==> config.mk <==
export PLATFORM = ihp-sg13g2
export DESIGN_NAME = clk_ratio_monitor
export DESIGN_NICKNAME = d
export VERILOG_FILES = /design/src/rtl/clk_ratio_monitor.sv
export SDC_FILE = /design/constraint.sdc
export NUM_CORES = 1
export LEC_CHECK = 0
export ABC_AREA = 1
export BUFFER_PORTS_ARGS = -buffer_cell sg13g2_buf_1
export CAP_MARGIN = 10
export CORE_UTILIZATION = 40
export CTS_BUF_LIST = sg13g2_buf_8
export DETAILED_ROUTE_END_ITERATION = 16
export MAX_ROUTING_LAYER = Metal4
export PLACE_DENSITY = 0.65
export SETUP_SLACK_MARGIN = 0.02
export SKIP_LAST_GASP = 1
export SYNTH_ARGS = -nofsm -noshare
export SYNTH_HDL_FRONTEND = slang
export SYNTH_SLANG_ARGS = --single-unit
==> constraint.sdc <==
create_clock -name original_clock -period 1.1 [get_ports original_clock]
set_input_delay 0.11 -clock original_clock [delete_from_list [all_inputs] [get_ports original_clock]]
set_output_delay 0.11 -clock original_clock [all_outputs]
set_load 0.01 [all_outputs]
==> src/rtl/clk_ratio_monitor.sv <==
// Receiving-side monitor for a divided clock: measures each half-period of
// clock_slower in original_clock cycles and tracks lock, edges and errors.
module clk_ratio_monitor #(
    parameter int unsigned RATIO      = 5,
    parameter int unsigned LOCK_COUNT = 4,
    parameter int unsigned ERR_W      = 8
) (
    input  logic             original_clock,
    input  logic             reset_in,
    input  logic             clock_slower,
    input  logic             enable,
    input  logic             clear_errors,
    output logic             slow_rise,
    output logic             slow_fall,
    output logic [5:0]       phase_count,
    output logic             locked,
    output logic             error_pulse,
    output logic [ERR_W-1:0] error_count
);

    localparam int unsigned HP_W   = 6;
    localparam int unsigned GOOD_W = 4;

    localparam logic [HP_W-1:0] HP_GOOD    = HP_W'(RATIO - 1);
    localparam logic [HP_W-1:0] HP_TIMEOUT = HP_W'(2 * RATIO);
    localparam logic [HP_W-1:0] HP_MAX     = '1;

    typedef enum logic [1:0] {
        SEARCH  = 2'd0,
        ACQUIRE = 2'd1,
        LOCKED  = 2'd2
    } state_t;

    state_t              state;
    state_t              state_nxt;
    logic [GOOD_W-1:0]   good;
    logic [GOOD_W-1:0]   good_nxt;
    logic                err_nxt;
    logic                s1;
    logic                s2;
    logic                s3;
    logic                edge_det;
    logic                hp_good;
    logic                timeout;
    logic                lock_reached;

    assign edge_det     = s2 != s3;
    assign hp_good      = phase_count == HP_GOOD;
    assign timeout      = !edge_det && (phase_count == HP_TIMEOUT);
    assign lock_reached = (5'(good) + 5'd1) == 5'(LOCK_COUNT);

    // Lock tracking; errors are only raised when falling out of LOCKED.
    always_comb begin
        state_nxt = state;
        good_nxt  = good;
        err_nxt   = 1'b0;
        if (!enable) begin
            state_nxt = SEARCH;
            good_nxt  = '0;
        end else begin
            case (state)
                SEARCH: begin
                    if (edge_det) begin
                        state_nxt = ACQUIRE;
                        good_nxt  = '0;
                    end
                end
                ACQUIRE: begin
                    if (edge_det) begin
                        if (hp_good) begin
                            good_nxt = good + GOOD_W'(1);
                            if (lock_reached) begin
                                state_nxt = LOCKED;
                            end
                        end else begin
                            good_nxt = '0;
                        end
                    end else if (timeout) begin
                        state_nxt = SEARCH;
                    end
                end
                LOCKED: begin
                    if (edge_det) begin
                        if (!hp_good) begin
                            state_nxt = ACQUIRE;
                            good_nxt  = '0;
                            err_nxt   = 1'b1;
                        end
                    end else if (timeout) begin
                        state_nxt = SEARCH;
                        err_nxt   = 1'b1;
                    end
                end
                default: begin
                    state_nxt = SEARCH;
                    good_nxt  = '0;
                end
            endcase
        end
    end

    always_ff @(posedge original_clock or negedge reset_in) begin
        if (!reset_in) begin
            state <= SEARCH;
            good  <= '0;
        end else begin
            state <= state_nxt;
            good  <= good_nxt;
        end
    end

    // Synchronizer keeps running regardless of enable.
    always_ff @(posedge original_clock or negedge reset_in) begin
        if (!reset_in) begin
            s1 <= 1'b0;
            s2 <= 1'b0;
            s3 <= 1'b0;
        end else begin
            s1 <= clock_slower;
            s2 <= s1;
            s3 <= s2;
        end
    end

    always_ff @(posedge original_clock or negedge reset_in) begin
        if (!reset_in) begin
            phase_count <= '0;
            slow_rise   <= 1'b0;
            slow_fall   <= 1'b0;
            locked      <= 1'b0;
            error_pulse <= 1'b0;
        end else begin
            if (!enable || edge_det) begin
                phase_count <= '0;
            end else if (phase_count != HP_MAX) begin
                phase_count <= phase_count + HP_W'(1);
            end
            slow_rise   <= enable & s2 & ~s3;
            slow_fall   <= enable & ~s2 & s3;
            locked      <= state_nxt == LOCKED;
            error_pulse <= err_nxt;
        end
    end

    // Clear takes priority over a coincident error.
    always_ff @(posedge original_clock or negedge reset_in) begin
        if (!reset_in) begin
            error_count <= '0;
        end else if (clear_errors) begin
            error_count <= '0;
        end else if (err_nxt && (error_count != '1)) begin
            error_count <= error_count + ERR_W'(1);
        end
    end

endmodule

==> results of run 1 <==
==> timing repair <==
item                                   CTS  global route
setup endpoints to repair                5            15
pin swaps                                0            12
resized for setup                        1            11
setup buffers                            0             7
endpoints found under the hold margin    0             0
==> how the worst max path moves through the flow <==
stage                     end  slack (ps)  cells past startpoint
2_1_floorplan  error_count[0]         100                      7
3_3_place_gp   error_count[0]          50                      6
3_5_place_dp   error_count[3]           4                      7
4_1_cts        error_count[4]          30                      9
5_1_grt        error_count[5]         -60                      9
6_report       error_count[5]          40                      9
==> cell families (layout without fill, tap and decap cells) <==
logic type	count (synthesis)	count (layout)	share of synthesized area
buffers and inverters	26	74	0.0622
DFF	26	26	0.545
xor gates and xnor gates	7	7	0.0435
and+or+nand+nor	79	79	0.285
AOI/OAI and AO/OA	16	16	0.0637
==> through the flow <==
step	hold WS [ps]	area (um^2)	instances
3_5_place_dp	186	2580	188
5_1_grt	34.6	2810	202
4_1_cts	38.9	2710	195
2_1_floorplan	142	2340	154
6_report	45.7	2810	202
3_3_place_gp	184	2580	188
==> where the power goes <==
part           switching (mW)  total [mW]  internal (mW)
Clock                   0.236       0.578          0.341
Combinational          0.0556      0.0844         0.0289
Sequential             0.0112        1.31           1.30
==> sequential cells by signal (all words and copies together), names as in the netlist <==
signal / count
locked: 1
good: 4
error_pulse: 1
s2: 1
state: 1
slow_rise: 1
phase_count: 6
s1: 1
error_count: 8
s3: 1
slow_fall: 1
==> per-layer routing <==
layer,up-vias,global-route usage
Metal1,609,-
Metal2,485,0.123
Metal3,37,0.0771
Metal4,0,0.00117
Metal5,-,-
==> final cells by class <==
| class | instances | share of cell area |
|---|---|---|
| Inverter | 25 | 0.0491 |
| Clock inverter | 2 | 0.00388 |
| Sequential cell | 26 | 0.456 |
| Timing Repair Buffer | 42 | 0.109 |
| Multi-Input combinational cell | 102 | 0.340 |
| Clock buffer | 5 | 0.0420 |
==> placed cells by master (no fill, tap or decap), drive strengths merged <==
cell type   n
nor2b       2
and3        1
xor2        3
a22oi       2
nand4       2
nor2       17
dfrbpq     26
a21oi       3
o21ai      11
nand2      29
inv        27
nor3        9
nand2b      2
nand3      17
xnor2       4
buf        47
==> impl_metrics.toml, run 1 <==
[global_routing]
track_usage = 0.0681
antenna_found_initial = 0
overflow = 0
grt_first_pass_wirelength_um = 6610
grt_max_degree = 9
grt_pass1_vias = 1145

[synth]
synth-seq-cells = 26
synthCells = 154
syn_nets = 159
ys_top_cells_by_count = "26 x dfrbpq_1, 25 x nand2_1, 24 x inv_1"
synth_most_common_cell = "dfrbpq_1"
yosysTopAreaCell = "dfrbpq_1"
synth_area_um2 = 2340
synth_cell_types = 19
synth_top_area_frac = 0.545
syn_area_per_cell_um2 = 15.2
ys.warnings.count = 1
yosys-top-cells-area = "dfrbpq_1 55%, nand2_1 7.8%, nand3_1 6.6%"
ys_seq_area_frac = 0.545
synthFlopType = "dfrbpq_1"

[setup_path]
reg2reg_depth = 9
crit_path_frequent_cell = "nand2_2"
r2r_start = "s2"
required_ps = 1130
regToRegSetupSlack_ps = 40
startpoint_type = "register"
worstReg2RegEnd = "error_count[5]"
path_class = "reg -> reg"
path_max_fanout = 8
startpoint = "s2"
arrival_ps = 1090
crit_buf_inv = 1
cpPeakStageDelay_ps = 220
critPathSlowestCell = "xor2_1"
crit_chain = "xor2_1, inv_2, nand2_2, nand2_2, nor2_2, nand2_2, nand2_2, nand2_1, nand2_1"
cp-end-kind = "register"
crit_family = "simple AND/OR/NAND/NOR gates"

[place]
hpwl_um = 3170
post-place-ws_ps = 4.41
port-buffer-count = 22
place.gp.congestion = 0.600

[die]
pin_count = 23
die_w_um = 111
coreArea_um2 = 5450
num_tap_cells = 0
core.rowCount = 19
start_util = 0.429
die-height_um = 111
dieArea_um2 = 12400

[sta]
finalClockSkew_ps = 3.86
drv_fanout = 0
max_slew_margin = 0.912
setup_viol_count_final = 0
tightest_slew_ps = 222
hold_violations = 0
setup_slack_ps = 36.4
period_share = 0.967
rsz0062_at_grt = "true"
min_period_ps = 1060
drv_slew = 0
setup-tns-final_ps = 0
fmax_mhz = 940

[clocking]
hold_buffers = 0
clockRootBuffer = "buf_8"
cts_tree = "built"
cts_buffer_depth = 2
clkTransAtPathRegs_ps = 30
worstSkewPairLatency_ps = 150
cts.sinks = 26
numCtsBuffers = 5
htree_levels = 2

[cells_and_area]
multi_input_area_um2 = 956
area_delta_synth_final_pct = 20.3
diodes = 0
post-route-util = 0.516
nets = 207
register_area_um2 = 1280
drive_gt1_frac = 0.124
fillers = 321

[power]
cellPowerDensity_nw_per_um2 = 703
p_leak_nw = 175
total_power_mw = 1.98
peakVddDrop_mv = 6.17

[drt]
metal3_length_um = 1840
firstDrtPassIters = 4
routed_via_density = 5.60
post_drt_wl_per_cell_um = 20.3
metal4_length_um = 150
totalWireLength_um = 4090
routed.top_layer = "Metal4"
wl_metal2_um = 2100
antenna_left = 0
drt_iter0_markers = 127
dr_total_vias = 1131
drc = 0

[worst_hold_path]
hp-start = "clock_slower"
whs_path_depth = 1
min_delay_worst_endpoint = "s1"
hp-class = "in -> reg"

[status]
status = "finished clean"

[job]
maxCapViolations = 0
Power figures use the tool's default switching activity.
==> run 2: changes to the inputs <==
--- a/config.mk
+++ b/config.mk
@@ -13,7 +13,8 @@
 export DETAILED_ROUTE_END_ITERATION = 16
 export MAX_ROUTING_LAYER = Metal4
 export PLACE_DENSITY = 0.65
-export SETUP_SLACK_MARGIN = 0.02
+export REMOVE_ABC_BUFFERS = 1
+export SETUP_SLACK_MARGIN = 0.4
 export SKIP_LAST_GASP = 1
 export SYNTH_ARGS = -nofsm -noshare
 export SYNTH_HDL_FRONTEND = slang
==> run 2 against run 1 <==
Effect of this change: combinational power grew 28%; hold slack gained 1.2 ps; non-clock buffer count increased by 23; global-route usage is 0.70 points higher; critical path depth grew 2; cell count increased by 11%; sequential power barely moved; setup slack improved by 23 ps.
==> impl_metrics.toml, run 2 (synthesis gave the netlist of run 1 again) <==
[status]
status = "finished clean"

[cells_and_area]
register_area_um2 = 1300
diodes = 0
final_cell_mix = "57 x buf_1, 23 x inv_1, 17 x nand3_1, 16 x nand2_1, 14 x dfrbpq_1"
post-route-util = 0.561
largest-register = "error_count"
largest_reg_flops = 8
fillers = 312
fin_area_um2 = 3060
nets = 230
multi_input_area_um2 = 1000
area_delta_synth_final_pct = 30.9
final_common_cell = "buf_1"
drive_gt1_frac = 0.244
largestRegisters = "error_count (8), phase_count (6), good (4)"

[power]
p_leak_nw = 163
cellPowerDensity_nw_per_um2 = 650
peakVddDrop_mv = 6.96

[drt]
totalWireLength_um = 4580
dr_total_vias = 1260
antenna_left = 0
drc = 0
post_drt_wl_per_cell_um = 20.4
drt_iter0_markers = 93
routed_via_density = 5.60
firstDrtPassIters = 4

[global_routing]
grt_first_pass_wirelength_um = 7420
track_usage = 0.0751
overflow = 0
grt_pass1_vias = 1276
antenna_found_initial = 0
grt_max_degree = 9

[die]
pin_count = 23
core.rowCount = 19
die-height_um = 111
die_w_um = 111
dieArea_um2 = 12400
num_tap_cells = 0
start_util = 0.429
coreArea_um2 = 5450

[sta]
fmax_mhz = 961
period_share = 0.946
rsz0062_at_grt = "true"
min_period_ps = 1040
finalClockSkew_ps = 3.10
hold_violations = 0
timing.hold.ws_ps = 46.9
tightest_slew_ps = 243
drv_fanout = 0
setup_viol_count_final = 0
drv_slew = 0
setup-tns-final_ps = 0
max_slew_margin = 0.903

[setup_path]
r2r_start = "phase_count[0]"
critPathSlowestCell = "dfrbpq_2"
reg2reg_depth = 11
cp-end-kind = "register"
crit_path_frequent_cell = "nand2_2"
crit_family = "simple AND/OR/NAND/NOR gates"
regToRegSetupSlack_ps = 60
cpPeakStageDelay_ps = 200
crit_chain = "nor2_2, nand2_2, nor2_2, buf_1, nand2_2, nand2_2, nor2_2, nand2_2, nand2_2, nand2_2, nand2_1"
required_ps = 1130
startpoint_type = "register"
path_class = "reg -> reg"
arrival_ps = 1070
path_max_fanout = 8
worstReg2RegEnd = "error_count[5]"
crit_buf_inv = 1

[clocking]
cts_tree = "built"
clockRootBuffer = "buf_8"
cts.sinks = 26
cts_buffer_depth = 2
clkTransAtPathRegs_ps = 30
htree_levels = 2
numCtsBuffers = 5
worstSkewPairLatency_ps = 140
hold_buffers = 0

[place]
postPlaceCellArea_um2 = 2600
port-buffer-count = 22
place.gp.congestion = 0.583
hpwl_um = 3180

[job]
maxCapViolations = 0

[worst_hold_path]
hp-start = "clock_slower"
hp-class = "in -> reg"
whs_path_depth = 1
min_delay_worst_endpoint = "s1"
[run 2: changes by cell type in the layout (fill, tap and decap cells not counted)]
cell	delta
buf_1	+15
buf_2	+8
dfrbpq_1	-8
dfrbpq_2	+8
inv_1	-3
inv_2	+3
nand2_1	-8
nand2_2	+8
nor2_1	-1
nor2_2	+1
nor3_1	-2
nor3_2	+2
[run 2: stage by stage]
step	std cells	power (mW)	setup slack, ps
2_1_floorplan	153	1.36	101
3_3_place_gp	191	1.40	22.5
3_5_place_dp	191	1.40	-3.34
4_1_cts	218	1.99	109
5_1_grt	225	2.05	-27.5
6_report	225	1.99	59.1
[run 2: worst max path at each step]
stage,to,depth (start not counted),slack (ps),startpoint
3_5_place_dp,error_count[3],7,-3,enable
2_1_floorplan,error_count[0],7,100,error_count[0]
5_1_grt,locked,6,-30,s3
6_report,error_count[5],11,60,phase_count[0]
4_1_cts,good[1],7,110,s2
3_3_place_gp,error_count[3],6,20,locked
[run 2: layout make-up]
cell class                      count  share of cell area
Sequential cell                    26               0.424
Multi-Input combinational cell    102               0.328
Timing Repair Buffer               65               0.159
Inverter                           25              0.0469
Clock buffer                        5              0.0386
Clock inverter                      2             0.00356
[run 2: power breakdown]
group,total [mW],switching [mW],internal [mW]
logic,0.108,0.0665,0.0419
clock network,0.564,0.223,0.341
registers,1.31,0.0102,1.30
[run 2: timing repair]
item                                   4_1_cts  5_1_grt
setup endpoints to repair                   21       23
endpoints found under the hold margin        0        0
setup buffers                               20        7
resized for setup                           32       10
pin swaps                                   20       12
[run 2: metal layers]
layer | share of wire | track usage | wire (um) | up-vias
Metal1 | - | - | - | 653
Metal2 | 0.53 | 0.145 | 2450 | 552
Metal3 | 0.40 | 0.0777 | 1850 | 55
Metal4 | 0.062 | 0.00156 | 285 | 0
Metal5 | 0 | - | 0 | -
